==> src/rtl/irq_pkg.sv <==
// Shared constants, FSM state type and register map for the interrupt controller.
package irq_pkg;

  localparam int unsigned NUM_SRC     = 8;
  localparam int unsigned LEVEL_W     = 2;
  localparam int unsigned STACK_DEPTH = 3;

  localparam logic [1:0] ADDR_MASK = 2'd0;
  localparam logic [1:0] ADDR_PRIO = 2'd1;
  localparam logic [1:0] ADDR_PEND = 2'd2;
  localparam logic [1:0] ADDR_STAT = 2'd3;

  typedef enum logic {
    ST_IDLE = 1'b0,
    ST_REQ  = 1'b1
  } irq_state_e;

  function automatic logic [LEVEL_W-1:0] prio_of(input logic [NUM_SRC*LEVEL_W-1:0] prio,
                                                 input int unsigned idx);
    return prio[idx*LEVEL_W +: LEVEL_W];
  endfunction

endpackage

==> src/rtl/irq_edge_det.sv <==
// Per-source rising-edge detector; IRQ_SYNC_EN adds a 2-flop synchronizer in front.
module irq_edge_det (
  input  logic clk,
  input  logic rst_n,
  input  logic src,
  output logic rise
);

`ifdef IRQ_SYNC_EN
  localparam int unsigned RDY_W = 3;
  logic [1:0] sync_q, sync_d;
  logic       smp;

  always_comb begin
    sync_d = {sync_q[0], src};
    smp    = sync_q[1];
  end

  always_ff @(posedge clk or negedge rst_n) begin
    if (!rst_n) sync_q <= '0;
    else        sync_q <= sync_d;
  end
`else
  localparam int unsigned RDY_W = 1;
  logic smp;

  always_comb smp = src;
`endif

  logic [RDY_W-1:0] rdy_q, rdy_d;
  logic             prev_q, prev_d;

  // Edges are suppressed until the history holds a real post-reset sample.
  always_comb begin
    prev_d    = smp;
    rdy_d     = rdy_q << 1;
    rdy_d[0]  = 1'b1;
    rise      = rdy_q[RDY_W-1] & smp & ~prev_q;
  end

  always_ff @(posedge clk or negedge rst_n) begin
    if (!rst_n) begin
      prev_q <= 1'b0;
      rdy_q  <= '0;
    end else begin
      prev_q <= prev_d;
      rdy_q  <= rdy_d;
    end
  end

endmodule

==> src/rtl/irq_ctrl.sv <==
// Prioritised, nesting interrupt controller with in-service level stack.
// Optional input synchronisation via IRQ_SYNC_EN (see irq_edge_det).
module irq_ctrl
  import irq_pkg::*;
(
  input  logic                clk,
  input  logic                rst_n,
  input  logic [NUM_SRC-1:0]  irq_src,
  output logic [2:0]          interruptSignal,
  output logic [2:0]          irq_id,
  input  logic                irq_ack,
  input  logic                eoi,
  input  logic                cfg_we,
  input  logic [1:0]          cfg_addr,
  input  logic [31:0]         cfg_wdata,
  output logic [31:0]         cfg_rdata
);

  logic [NUM_SRC-1:0]                    rise;
  logic [NUM_SRC-1:0]                    mask_q, mask_d, pend_q, pend_d;
  logic [NUM_SRC*LEVEL_W-1:0]            prio_q, prio_d;
  logic [STACK_DEPTH-1:0][LEVEL_W-1:0]   stk_q, stk_d;
  logic [1:0]                            depth_q, depth_d;
  logic                                  spur_q, spur_d;
  irq_state_e                            state_q, state_d;
  logic [2:0]                            int_q, int_d, id_q, id_d;
  logic [LEVEL_W-1:0]                    cur_level, best_lvl, lvl;
  logic [2:0]                            best_id;
  logic                                  any_elig, ack_ok;
  logic                                  unused_wdata;

  for (genvar g = 0; g < NUM_SRC; g++) begin : g_src
    irq_edge_det u_det (
      .clk  (clk),
      .rst_n(rst_n),
      .src  (irq_src[g]),
      .rise (rise[g])
    );
  end

  always_comb begin
    cur_level = (depth_q == 2'd0) ? '0 : stk_q[depth_q - 2'd1];
  end

  // Strict compare keeps the lowest index on equal priority.
  always_comb begin
    best_lvl = '0;
    best_id  = '0;
    lvl      = '0;
    for (int unsigned i = 0; i < NUM_SRC; i++) begin
      lvl = prio_of(prio_q, i);
      if (pend_q[i] && mask_q[i] && (lvl > cur_level) && (lvl > best_lvl)) begin
        best_lvl = lvl;
        best_id  = 3'(i);
      end
    end
    any_elig = (best_lvl != '0);
  end

  always_comb begin
    mask_d  = mask_q;
    prio_d  = prio_q;
    pend_d  = pend_q;
    spur_d  = spur_q;
    stk_d   = stk_q;
    depth_d = depth_q;
    state_d = state_q;
    int_d   = '0;
    id_d    = '0;
    ack_ok  = irq_ack && (state_q == ST_REQ);

    if (cfg_we) begin
      case (cfg_addr)
        ADDR_MASK: mask_d = cfg_wdata[NUM_SRC-1:0];
        ADDR_PRIO: prio_d = cfg_wdata[NUM_SRC*LEVEL_W-1:0];
        ADDR_PEND: pend_d = pend_d & ~cfg_wdata[NUM_SRC-1:0];
        ADDR_STAT: if (cfg_wdata[8]) spur_d = 1'b0;
        default: ;
      endcase
    end

    if (ack_ok) pend_d[id_q] = 1'b0;
    pend_d = pend_d | rise;

    // Pop first, then push: a simultaneous ack/eoi replaces the top entry.
    if (eoi) begin
      if (depth_q == 2'd0) spur_d  = 1'b1;
      else                 depth_d = depth_q - 2'd1;
    end
    if (ack_ok && (depth_d < 2'(STACK_DEPTH))) begin
      stk_d[depth_d] = int_q[LEVEL_W-1:0];
      depth_d        = depth_d + 2'd1;
    end

    case (state_q)
      ST_IDLE: if (any_elig) state_d = ST_REQ;
      ST_REQ:  if (irq_ack || !any_elig) state_d = ST_IDLE;
      default: state_d = ST_IDLE;
    endcase

    if (state_d == ST_REQ) begin
      int_d = 3'(best_lvl);
      id_d  = best_id;
    end
  end

  always_ff @(posedge clk or negedge rst_n) begin
    if (!rst_n) begin
      mask_q  <= '0;
      prio_q  <= '0;
      pend_q  <= '0;
      spur_q  <= 1'b0;
      stk_q   <= '0;
      depth_q <= '0;
      state_q <= ST_IDLE;
      int_q   <= '0;
      id_q    <= '0;
    end else begin
      mask_q  <= mask_d;
      prio_q  <= prio_d;
      pend_q  <= pend_d;
      spur_q  <= spur_d;
      stk_q   <= stk_d;
      depth_q <= depth_d;
      state_q <= state_d;
      int_q   <= int_d;
      id_q    <= id_d;
    end
  end

  always_comb begin
    cfg_rdata = '0;
    case (cfg_addr)
      ADDR_MASK: cfg_rdata[NUM_SRC-1:0] = mask_q;
      ADDR_PRIO: cfg_rdata[NUM_SRC*LEVEL_W-1:0] = prio_q;
      ADDR_PEND: cfg_rdata[NUM_SRC-1:0] = pend_q;
      ADDR_STAT: begin
        cfg_rdata[1:0] = depth_q;
        cfg_rdata[3:2] = cur_level;
        cfg_rdata[8]   = spur_q;
      end
      default: ;
    endcase
  end

  always_comb unused_wdata = ^cfg_wdata[31:16];

  assign interruptSignal = int_q;
  assign irq_id          = id_q;

endmodule
==> config.mk <==
export PLATFORM = ihp-sg13g2
export DESIGN_NAME = irq_ctrl
export DESIGN_NICKNAME = d
export VERILOG_FILES = /design/src/rtl/irq_pkg.sv /design/src/rtl/irq_edge_det.sv /design/src/rtl/irq_ctrl.sv
export SDC_FILE = /design/constraint.sdc
export NUM_CORES = 1
export LEC_CHECK = 0
export BUFFER_PORTS_ARGS = -buffer_cell sg13g2_buf_4
export CORE_MARGIN = 24
export CORE_UTILIZATION = 45
export DETAILED_ROUTE_END_ITERATION = 7
export PLACE_DENSITY = 0.74
export SYNTH_ARGS = -nofsm -noshare
export SYNTH_HDL_FRONTEND = slang
export SYNTH_SLANG_ARGS = --single-unit
==> constraint.sdc <==
create_clock -name clk -period 2.5 [get_ports clk]
set_input_delay 0.125 -clock clk [delete_from_list [all_inputs] [get_ports clk]]
set_output_delay 0.125 -clock clk [all_outputs]
set_load 0.01 [all_outputs]
Yosys cells after proc, flatten, opt, wreduce, memory -nomap -nowiden --
Cells that the tools add are included.
Cells by class: add/subtract/negate cells 2, $mul 0, div/mod/pow operators 0, magnitude comparators 22, eq/ne operators 3, shift-type cells 0, mux-type cells 43, bitwise logic cells 30, reductions and logical operators 35
Operators by type and width (number):
- > comparator 2 bit | 15
- two-way mux 2 bit | 15
- logical AND 1 bit | 28
- two-way mux 8 bit | 3
- two-way mux 3 bit | 7
- bitwise AND 1 bit | 16
- bitwise AND 8 bit | 2
- inverter 8 bit | 2
- case mux 4 bit (4 select lines) | 1
- case mux 4 bit (3 select lines) | 1
- two-way mux 1 bit | 9
- inverter 1 bit | 9
- OR 8 bit | 1
- two-way mux 7 bit | 1
- bitwise mux 6 bit | 1
- less-than comparator 2 x 3 -> 1 bit, second input constant | 2
- binary-select mux 2 bit (select 2 bit) | 1
- demux 2 bit (select 2 bit) | 1
- == test 2 bit, second input constant | 2
- zero test 2 bit | 2
- less-than comparator 3 x 4 -> 1 bit, second input constant | 1
- case mux 1 bit (2 select lines) | 2
- AND reduction 2 bit | 2
- demux 1 bit (select 3 bit) | 1
- 10 further kinds | 10
Storage, ports and cells: register bits after elaboration 57, latch bits 0, bits in writable memories 0, ROM bits 0, input port bits 47, output and inout port bits 38, memories 0

Depth between registers and ports, before layout --
Gate-level depths: netlist of run 1.
word-level depth 35, depth in mapped cells 14, mapped depth without buffers 10

Modules after synthesis --
From an unflattened synthesis of run 1, not the netlist that was laid out.
Second synthesis, totals: cells, all modules 439, area, all modules 7003.2 µm²
Modules (own cells, without submodules):
- irq_ctrl | instances 1, cells an instance 399, area an instance 5987.2 µm²
- irq_edge_det | instances 8, cells an instance 5, area an instance 127.0 µm²

Worst setup path after synthesis of run 1 --
No wires, ideal clock.
kind register to register, start reg depth_q[1], end reg id_q[0], in the netlist irq_id[0], setup time 126 ps, data arrival time 1728 ps, data required time 2374 ps, path slack 646 ps, stages on the path, launching flop included 14, buffers on the path 3, period minus slack after synthesis 1854 ps, cells stage by stage dfrbpq_1 buf_8 mux2_1 mux2_1 buf_4 o21ai_1 and4_1 buf_1 mux2_1 or4_1 and2_1 a221oi_1 or4_1 o21ai_1
On the way: word-level cells in the longest chain between the ends 35, elaborated cells between the ends (all ways) 58
RTL lines:
- start: declaration | RTL line irq_ctrl.sv:23 | logic [1:0] depth_q, depth_d;
- start signal: assignment | RTL line irq_ctrl.sv:124 | depth_q <= depth_d;
- subtractor 2 x 1 -> 2 bit | RTL line irq_ctrl.sv:42 | cur_level = (depth_q == 2'd0) ? '0 : stk_q[depth_q - 2'd1];
- binary-select mux 2 bit (select 2 bit) | RTL line irq_ctrl.sv:42
- two-way mux 2 bit (implied by the code) | RTL line irq_ctrl.sv:42
- two-way mux 2 bit * | RTL line irq_ctrl.sv:42
- > comparator 2 bit | RTL line irq_ctrl.sv:52 | if (pend_q[i] && mask_q[i] && (lvl > cur_level) && (lvl > best_lvl)) begin
- logical AND 1 bit (2 in a row) | RTL line irq_ctrl.sv:52
- two-way mux 2 bit | RTL line irq_ctrl.sv:52
- > comparator 2 bit | RTL line irq_ctrl.sv:52
- [... 19 more ...]
- two-way mux 2 bit | RTL line irq_ctrl.sv:52
- nonzero test 2 bit | RTL line irq_ctrl.sv:57 | any_elig = (best_lvl != '0);
- zero test 1 bit | RTL line irq_ctrl.sv:97 | ST_REQ: if (irq_ack || !any_elig) state_d = ST_IDLE;
- logical OR 1 bit | RTL line irq_ctrl.sv:97
- two-way mux 1 bit | RTL line irq_ctrl.sv:97
- case mux 1 bit (2 select lines) | RTL line irq_ctrl.sv:95 | case (state_q)
- two-way mux 3 bit * | RTL line irq_ctrl.sv:101 | if (state_d == ST_REQ) begin
- named net id_d[0] | RTL line irq_ctrl.sv:26 | logic [2:0] int_q, int_d, id_q, id_d;
- end signal: assignment | RTL line irq_ctrl.sv:127 | id_q <= id_d;
- end: declaration | RTL line irq_ctrl.sv:26
The timed path passes the listed nets; every way through them passes the cells marked *. The select of a mux whose other input is x is not followed. A chain may end at the register's enable or synchronous reset.

Final worst setup path of run 1 --
Same ends and word-level chain as after synthesis.

==> impl_metrics.yaml, run 1 <==
clock_network:
  tritoncts_clock_tree: "built"
  cts.reportedPaths.clkPinSlew_ps: 50
  cts.sinks: 56
  clock_latency_ps: 230
  tritoncts.num_buffers: 9
  cts_hold_buffers: 8
  cts_resized: 0
  clockBufferDepth: 2
  cts-htree-levels: 3
  cts_setup_buffers: 0
  cts_root_buffer: "buf_4"
global_routing:
  grt_pass1_wl_um: 21700
  global_route.overflow_total: 0
  groute.usage.overall_pct: 6.559
  grt_start_max_net_pins: 9
  grt_antenna_before_repair: 0
  grt_pass1_vias: 3381
critical_path:
  crit_top_cell: "mux2_1"
  worst-endpoint-arrival_ps: 2380
  slowest_stage: "dfrbpq_1"
  crit_fanout: 8
  criticalPathCategory: "reg2reg"
  nature_of_the_critical_path_startpoint: "register"
  ff2ff_setup_slack_ps: 210
  setup.worst_path.end_class: "register"
  worst_ep_required_time_ps: 2590
  worst-r2r-cell-count: 10
  r2r-end: "irq_id[0]$_DFF_PN0_"
  cpPeakStageDelay_ps: 240
  worst_r2r_startpoint: "depth_q[1]$_DFF_PN0_"
  crit_chain: "mux2_1 > mux2_1 > nor2_2 > nand4_1 > nor4_2 > nor4_1 > a22oi_1 > a221oi_1 > or4_1 > o21ai_1"
timing:
  worstMarginPinSlew_ps: 473.6
  grt_setup_unrepaired: "false"
  report.final.slew_viol_count: 0
  max_fanout_violation_count: 0
  report.final.hold_viol_count: 0
  max_freq_mhz: 436.4
  relSlewSlack_pct: 81.11
  finalCritPeriodShare_pct: 91.65
  worst_clock_skew_ps: 4.677
  period_minus_ws_final_ps: 2291
  fin_worst_hold_slack_ps: 80.55
  setup_viol: 0
  fin_tns_setup_ps: 0
cells_and_area:
  postLayoutCoreUtil_pct: 53.05
  final.fill_count: 815
  fin_nets: 541
  layout.cells.most_common: "buf_4"
  area_growth_syn_to_layout_pct: 13.78
  most_frequent_cells_in_the_layout: "buf_4 (60), dfrbpq_1 (56), nand2_1 (53), o21ai_1 (41), mux2_1 (34)"
  antennaDiodeCount: 0
  post_layout_nonfiller_instances: 492
  final_layout_size_suffix_gt1_share_pct: 13.21
floorplan:
  die_outline_area_mm2: 0.02854
  num_io_pins: 85
  chipWidth_um: 168.9
  placeableCoreArea_mm2: 0.01412
  floorplan.die.height_um: 168.9
  floorplan.initialDensity_pct: 46.63
  tapcell.inserted: 0
  rows: 31
hold_path:
  min_from: "cfg_wdata[10]"
  cell_depth_of_the_worst_min_delay_path: 2
  timing.hold.worst.class: "in2reg"
  min_delay_worst_endpoint: "prio_q[10]$_DFFE_PN0P_"
logic_synthesis:
  postSynth.topFlopCell: "dfrbpq_1"
  ys_seq_elements: 56
  synth_sequential_area_ratio_pct: 41.68
  netlist_area_mm2: 0.006583
  syn_area_per_cell_um2: 15.31
  ys_warn_count: 1
  synth.distinct_cells: 35
  netlist_instances: 430
routing:
  drt.antenna.violating_nets: 0
  routed_via_density: 6.490
  drt_iter0_drc: 209
  remaining_drc_errors: 0
  vias: 3193
  number_of_optimization_iterations_in_the_first_detailed_route_pass: 4
  route.detailed.wl_per_inst_um: 27.92
  drt_wl_total_um: 13740
pwr:
  power.density_mw_per_mm2: 438.6
  power.leakage_nw: 454.2
  design_power_total_mw: 3.285
  ir_drop_v: 0.004709
outcome:
  run_status: "completed"
job:
  drv.max_cap_violation_count: 0
placement:
  numPortBuffers: 51
  place.detailed.hpwl_um: 11350
  final_estimated_routing_congestion_in_global_placement: 0.5155
  placed_cells: 475
## sequential cells by signal (all words and copies together) (netlist names)
name,flops
state_q,1
prio_q,16
stk_q,6
pend_q,8
interruptSignal,2
irq_id,3
depth_q,2
g_src.u_det.rdy_q,1
g_src.u_det.prev_q,8
mask_q,8
spur_q,1
## worst max-delay path, delay by kind of cell (launching register included)
kind / cells / cell delay [ps]
multiplexers: 2 / 430
AO/OA/AOI/OAI: 3 / 440
flip-flops: 1 / 240
AND/OR/NAND/NOR: 5 / 1040
## layer usage
metal / wire, um / global-route usage, %
Metal5: 47 / 0
Metal3: 6071 / 10.73
Metal2: 7070 / 15.98
Metal4: 547 / 0.1103
## final cells by class
type	count	area [um^2]	area share (%)
repair buffers	82	1038	13.86
inverters	14	78.02	1.042
clock buffers	9	130.6	1.744
multi-input cells	313	3369	44.99
tie cells	18	130.6	1.744
flip-flops and latches	56	2743	36.63
## cell families (layout without fill, tap and decap cells)
group | count (synthesis) | after routing | share of synthesized area (%)
other cells | 2 | 18 | 0.2205
flops | 56 | 56 | 41.68
buf+inv | 59 | 105 | 6.919
simple gates | 186 | 186 | 25.72
xor+xnor | 1 | 1 | 0.2205
compound gates | 88 | 88 | 13.56
mux | 38 | 38 | 11.69
## synth_stat cells, types with 2 or more instances
| cell | count | area (um^2) |
|---|---|---|
| a21o_1 | 5 | 63.50 |
| a21oi_1 | 22 | 199.6 |
| a221oi_1 | 11 | 159.7 |
| a22oi_1 | 9 | 97.64 |
| and2_1 | 21 | 190.5 |
| and3_1 | 3 | 38.10 |
| and4_1 | 3 | 43.55 |
| buf_1 | 39 | 283.0 |
| buf_2 | 2 | 18.14 |
| buf_4 | 2 | 29.03 |
| buf_8 | 2 | 47.17 |
| dfrbpq_1 | 56 | 2743 |
| inv_1 | 13 | 70.76 |
| mux2_1 | 34 | 616.9 |
| mux4_1 | 4 | 152.4 |
| nand2_1 | 53 | 384.7 |
| nand2b_1 | 12 | 108.9 |
| nand3_1 | 24 | 217.7 |
| nand3b_1 | 3 | 38.10 |
| nand4_1 | 10 | 108.9 |
| nor2_1 | 17 | 123.4 |
| nor2b_1 | 11 | 99.79 |
| nor3_1 | 9 | 81.65 |
| nor4_1 | 5 | 54.43 |
| nor4_2 | 2 | 43.55 |
| o21ai_1 | 41 | 372.0 |
| or2_1 | 3 | 27.22 |
| or3_1 | 3 | 38.10 |
| or4_1 | 5 | 72.58 |
## worst max path at each step
stage / startpoint / end / slack (ps) / cells after the start
after floorplan: depth_q[1]$_DFF_PN0_ / irq_id[0]$_DFF_PN0_ / 650 / 13
after global placement: depth_q[1]$_DFF_PN0_ / irq_id[0]$_DFF_PN0_ / 350 / 10
after detailed placement: depth_q[1]$_DFF_PN0_ / irq_id[0]$_DFF_PN0_ / 300 / 10
after CTS: depth_q[1]$_DFF_PN0_ / irq_id[0]$_DFF_PN0_ / 240 / 10
after global routing: depth_q[1]$_DFF_PN0_ / irq_id[0]$_DFF_PN0_ / 10 / 10
final: depth_q[1]$_DFF_PN0_ / irq_id[0]$_DFF_PN0_ / 210 / 10
## per-stage QoR
stage          instance area, um^2  setup slack [ps]
3_3_place_gp                  7229             348.0
5_1_grt                       7490             14.53
2_1_floorplan                 6699             646.1
6_report                      7490             208.7
3_5_place_dp                  7229             302.6
4_1_cts                       7490             244.9
## power breakdown
group | switching (mW) | internal (mW) | total [mW]
logic | 0.716 | 0.577 | 1.29
registers | 0.172 | 1.51 | 1.68
clock network | 0.182 | 0.133 | 0.315
(Power assumes the default switching activity.)
==> run 2, diff against run 1 <==
CTS_BUF_LIST = sg13g2_buf_8 sg13g2_buf_16   (was default)
SETUP_SLACK_MARGIN = 0.5   (was default)
==> impl_metrics.yaml, run 2 (same netlist as run 1, synthesis figures left out) <==
global_routing:
  groute.usage.overall_pct: 6.804
  grt_antenna_before_repair: 0
  grt_start_max_net_pins: 9
  grt_pass1_wl_um: 22460
  grt_pass1_vias: 3490
  global_route.overflow_total: 0
floorplan:
  tapcell.inserted: 0
  rows: 31
  floorplan.initialDensity_pct: 46.63
  num_io_pins: 85
  chipWidth_um: 168.9
  die_outline_area_mm2: 0.02854
  floorplan.die.height_um: 168.9
  placeableCoreArea_mm2: 0.01412
routing:
  drt_iter0_drc: 250
  routed_via_density: 6.453
  vias: 3388
  number_of_optimization_iterations_in_the_first_detailed_route_pass: 4
  drt.antenna.violating_nets: 0
  remaining_drc_errors: 0
  route.detailed.wl_per_inst_um: 27.90
  drt_wl_total_um: 14650
timing:
  fin_tns_setup_ps: 0
  report.final.hold_viol_count: 0
  grt_setup_unrepaired: "true"
  setup_viol: 0
  period_minus_ws_final_ps: 2140
  worst_clock_skew_ps: 2.441
  worstMarginPinSlew_ps: 473.7
  max_freq_mhz: 467.3
  fin_worst_hold_slack_ps: 40.63
  report.final.slew_viol_count: 0
  finalCritPeriodShare_pct: 85.59
  max_fanout_violation_count: 0
  relSlewSlack_pct: 81.11
pwr:
  ir_drop_v: 0.005274
  swShare_pct: 32.03
  power.leakage_nw: 442.4
  switchingPower_mw: 1.183
  power_frac_comb_pct: 41.7
  power.internal_mw: 2.511
  p_clk_share_pct: 12.7
  power.density_mw_per_mm2: 471.5
  p_seq_share_pct: 45.7
hold_path:
  cell_depth_of_the_worst_min_delay_path: 1
  timing.hold.worst.class: "in2reg"
clock_network:
  cts.sinks: 56
  clockBufferDepth: 2
  cts-htree-levels: 3
  cts_root_buffer: "buf_8"
  cts_hold_buffers: 0
  tritoncts_clock_tree: "built"
  clock_latency_ps: 170
  tritoncts.num_buffers: 9
  cts.reportedPaths.clkPinSlew_ps: 30
critical_path:
  crit_fanout: 6
  slowest_stage: "dfrbpq_2"
  worst-r2r-cell-count: 17
  crit_top_cell: "buf_1"
  setup.worst_path.end_class: "register"
  worst-endpoint-arrival_ps: 2160
  nature_of_the_critical_path_startpoint: "register"
  criticalPathCategory: "reg2reg"
  worst_ep_required_time_ps: 2520
  cpPeakStageDelay_ps: 220
  crit_chain: "mux2_1 > mux2_2 > nor2_2 > nand4_1 > buf_1 > buf_1 > buf_2 > buf_1 > buf_1 > buf_1 > buf_2 > buf_1 > buf_1 > nand2b_1 > and4_1 > a221oi_1 > o21ai_1"
cells_and_area:
  most_frequent_cells_in_the_layout: "dfrbpq_1 (54), buf_1 (53), nand2_1 (52), buf_4 (52), o21ai_1 (41)"
  largest_register: "prio_q"
  antennaDiodeCount: 0
  final_layout_size_suffix_gt1_share_pct: 16.57
  number_of_flip_flops_under_the_largest_register_name: 16
  fin_nets: 574
  area_growth_syn_to_layout_pct: 19.05
  layout.cells.most_common: "dfrbpq_1"
placement:
  numPortBuffers: 51
  final_estimated_routing_congestion_in_global_placement: 0.5155
  place.detailed.hpwl_um: 11350
outcome:
  run_status: "completed"
job:
  drv.max_cap_violation_count: 0
## run 2: cell count changes in the layout (fill, tap and decap cells not counted), moves of 2 or more
cell           before  now
buf_8               0   10
dlygate4sd3_1       8    0
buf_1              23   53
mux2_2              0    2
nor4_1              5    2
mux2_1             34   32
buf_2               0    9
nor4_2              2    5
buf_4              60   52
dfrbpq_1           56   54
dfrbpq_2            0    2
## run 2: worst max-delay path: cells and delay by family, from the launching register on
family / cells / cell delay, ps
multiplexers: 2 / 380
AND/OR/NAND/NOR: 4 / 500
AO/OA/AOI/OAI: 2 / 210
flip-flops: 1 / 220
buffers and inverters: 9 / 680
## run 2: final timing paths
kind	from	endpoint	slack, ps
max in group asynchronous	rst_n	prio_q[13]$_DFFE_PN0P_	1550
min in group asynchronous	rst_n	prio_q[4]$_DFFE_PN0P_	150
min reg2reg	g_src[5].u_det.prev_q$_DFF_PN0_	pend_q[5]$_DFF_PN0_	260
max reg2reg	depth_q[1]$_DFF_PN0_	irq_id[0]$_DFF_PN0_	360
max	depth_q[1]$_DFF_PN0_	irq_id[0]$_DFF_PN0_	360
min	irq_src[6]	g_src[6].u_det.prev_q$_DFF_PN0_	40
## run 2: layer usage
metal	vias to the layer above	track usage [%]	routed length, um
Metal5	-	0	37
Metal4	4	0.4097	963
Metal3	139	10.78	6329
Metal2	1513	16.73	7315
Metal1	1732	-	-
## run 2: cell type report
| type | instances | area (um^2) |
|---|---|---|
| Inverter | 14 | 78.02 |
| Timing Repair Buffer | 115 | 1245 |
| Multi-Input combinational cell | 313 | 3424 |
| Tie cell | 18 | 130.6 |
| Fill cell | 774 | 6281 |
| Clock buffer | 9 | 212.3 |
| Sequential cell | 56 | 2747 |
## run 2: per-stage QoR
step / instances / setup slack, ps / cell area (um^2) / power (mW) / util, %
after CTS: 515 / 499.7 / 7751 / 3.599 / 54.90
after global routing: 525 / 263.0 / 7836 / 3.906 / 55.51
after detailed placement: 475 / 302.6 / 7229 / 2.960 / 51.20
after floorplan: 446 / 646.1 / 6699 / 2.610 / -
final: 525 / 360.2 / 7836 / 3.695 / 55.51
after global placement: 475 / 348.0 / 7229 / 2.914 / 51.20
## run 2: power by group through the flow
stage	clock (mW)	combinational (mW)	sequential [mW]
floorplan	0	0.995	1.61
global placement	0	1.23	1.69
detailed placement	0	1.26	1.70
CTS	0.477	1.43	1.69
global route	0.506	1.68	1.72
finish	0.468	1.54	1.69
## run 2: timing repair
| action | in CTS | in global routing |
|---|---|---|
| gates resized for setup | 17 | 4 |
| setup buffers | 31 | 10 |
| pin swaps | 12 | 12 |
| setup endpoints to repair | 4 | 4 |
==> run 3, diff against run 2 <==
PLACE_DENSITY = default   (was 0.74)
PLACE_DENSITY_LB_ADDON = 0.2   (was default)
==> impl_metrics.yaml, run 3 (same netlist as run 1, synthesis figures left out) <==
cells_and_area:
  final_layout_size_suffix_gt1_share_pct: 16.18
  final.fill_count: 809
  largest_register: "prio_q"
  area_occupied_by_multi_input_gates_mm2: 0.003429
  register_area_mm2: 0.002745
  antennaDiodeCount: 0
  number_of_flip_flops_under_the_largest_register_name: 16
  area_growth_syn_to_layout_pct: 17.75
  fin_nets: 562
  layout.cells.most_common: "dfrbpq_1"
  most_frequent_cells_in_the_layout: "dfrbpq_1 (55), buf_4 (53), nand2_1 (51), buf_1 (45), o21ai_1 (41)"
critical_path:
  critical_path.n_buffers_inverters: 2
  nature_of_the_critical_path_startpoint: "register"
  worst-endpoint-arrival_ps: 2090
  setup.worst_path.end_class: "register"
  crit_fanout: 6
  worst_ep_required_time_ps: 2530
  slowest_stage: "dfrbpq_2"
  crit_chain: "mux2_1 > mux2_2 > nor2_2 > buf_2 > nand4_1 > a22oi_1 > nor4_2 > a22oi_1 > buf_1 > a21oi_1 > or4_1 > o21ai_1"
  criticalPathCategory: "reg2reg"
  crit_top_cell: "a22oi_1"
  cpPeakStageDelay_ps: 210
  worst_path_dominant_cell_family: "simple AND/OR/NAND/NOR gates"
clock_network:
  cts_root_buffer: "buf_8"
  cts-htree-levels: 3
  clockBufferDepth: 2
  cts.sinks: 56
  cts_hold_buffers: 0
  tritoncts_clock_tree: "built"
  tritoncts.num_buffers: 9
  cts.reportedPaths.clkPinSlew_ps: 30
  clock_latency_ps: 170
pwr:
  design_power_total_mw: 3.663
  power.density_mw_per_mm2: 472.5
  power.leakage_nw: 440.8
  ir_drop_v: 0.01451
timing:
  report.final.slew_viol_count: 0
  worst_slack_ps: 441.3
  max_freq_mhz: 485.7
  worstMarginPinSlew_ps: 485.0
  fin_worst_hold_slack_ps: 41.16
  setup_viol: 0
  finalCritPeriodShare_pct: 82.35
  worst_clock_skew_ps: 4.452
  max_fanout_violation_count: 0
  report.final.hold_viol_count: 0
  period_minus_ws_final_ps: 2059
  grt_setup_unrepaired: "true"
  relSlewSlack_pct: 80.66
  fin_tns_setup_ps: 0
routing:
  drt_wl_total_um: 14510
  metal4WireLength_um: 649
  drt.antenna.violating_nets: 0
  route.detailed.wl_per_inst_um: 28.29
  drt_iter0_drc: 193
  remaining_drc_errors: 0
  routed_via_density: 6.446
  vias: 3307
  detail_route_metal3_wl_um: 6498
  number_of_optimization_iterations_in_the_first_detailed_route_pass: 4
  route.layer.metal2.wl_um: 7364
placement:
  final_estimated_routing_congestion_in_global_placement: 0.5153
  place_worst_setup_slack_ps: 274.1
  numPortBuffers: 51
  place.detailed.hpwl_um: 11280
floorplan:
  rows: 31
  tapcell.inserted: 0
  chipWidth_um: 168.9
  placeableCoreArea_mm2: 0.01412
  floorplan.initialDensity_pct: 46.63
  floorplan.die.height_um: 168.9
  die_outline_area_mm2: 0.02854
  num_io_pins: 85
outcome:
  run_status: "completed"
global_routing:
  grt_start_max_net_pins: 9
  global_route.overflow_total: 0
  grt_pass1_vias: 3400
  groute.usage.overall_pct: 6.804
  grt_antenna_before_repair: 0
  grt_pass1_wl_um: 22490
job:
  drv.max_cap_violation_count: 0
hold_path:
  timing.hold.worst.class: "in2reg"
[run 3: worst paths after layout]
kind                                                      start                              end  slack (ps)  depth (start not counted)
worst max register to register             depth_q[1]$_DFF_PN0_              irq_id[0]$_DFF_PN0_         440                         12
max in group asynchronous                                 rst_n             depth_q[0]$_DFF_PN0_        1570                          4
worst min-delay path                                 irq_src[7]  g_src[7].u_det.prev_q$_DFF_PN0_          40                          1
worst max-delay path                       depth_q[1]$_DFF_PN0_              irq_id[0]$_DFF_PN0_         440                         12
min in group asynchronous                                 rst_n  g_src[7].u_det.prev_q$_DFF_PN0_         160                          1
worst min register to register  g_src[0].u_det.prev_q$_DFF_PN0_              pend_q[0]$_DFF_PN0_         260                          1
[run 3: final cells by class]
class	count	area share, %
tie	18	1.685
clock buffer	9	2.739
sequential	56	35.42
timing repair buffer	103	14.91
multi-input combinational	313	44.24
inverter	14	1.007
[run 3: power breakdown]
part | internal, mW | switching [mW]
sequential | 1.51 | 0.168
clock | 0.266 | 0.219
combinational | 0.707 | 0.791
total | 2.48 | 1.18
[run 3: worst register-to-register path: stages, from the launching register on]
cell and delay, ps:
dfrbpq_2 210, mux2_1 180, mux2_2 200, nor2_2 100
buf_2 100, nand4_1 180, a22oi_1 200, nor4_2 90
a22oi_1 160, buf_1 120, a21oi_1 50, or4_1 200
o21ai_1 130
[run 3: per-stage QoR]
step,cell area (um^2),cells,util [%]
global route,7751,513,54.90
floorplan,6699,446,-
CTS,7619,500,53.96
finish,7751,513,54.90
detailed placement,7245,477,51.32
global placement,7245,477,51.32
[run 3: timing repair]
item                       in CTS  in global routing
setup buffers                  14                 13
gates cloned                    0                  0
setup endpoints to repair       5                  5
pin swaps                      12                 18
resized for setup              12                  5
[run 3: metal layers]
layer | vias up | part of all wire, % | GRT usage [%]
Metal5 | - | 0 | 0
Metal4 | 0 | 4.5 | 0
Metal3 | 93 | 45 | 10.93
Metal2 | 1509 | 51 | 16.94
Metal1 | 1705 | - | -
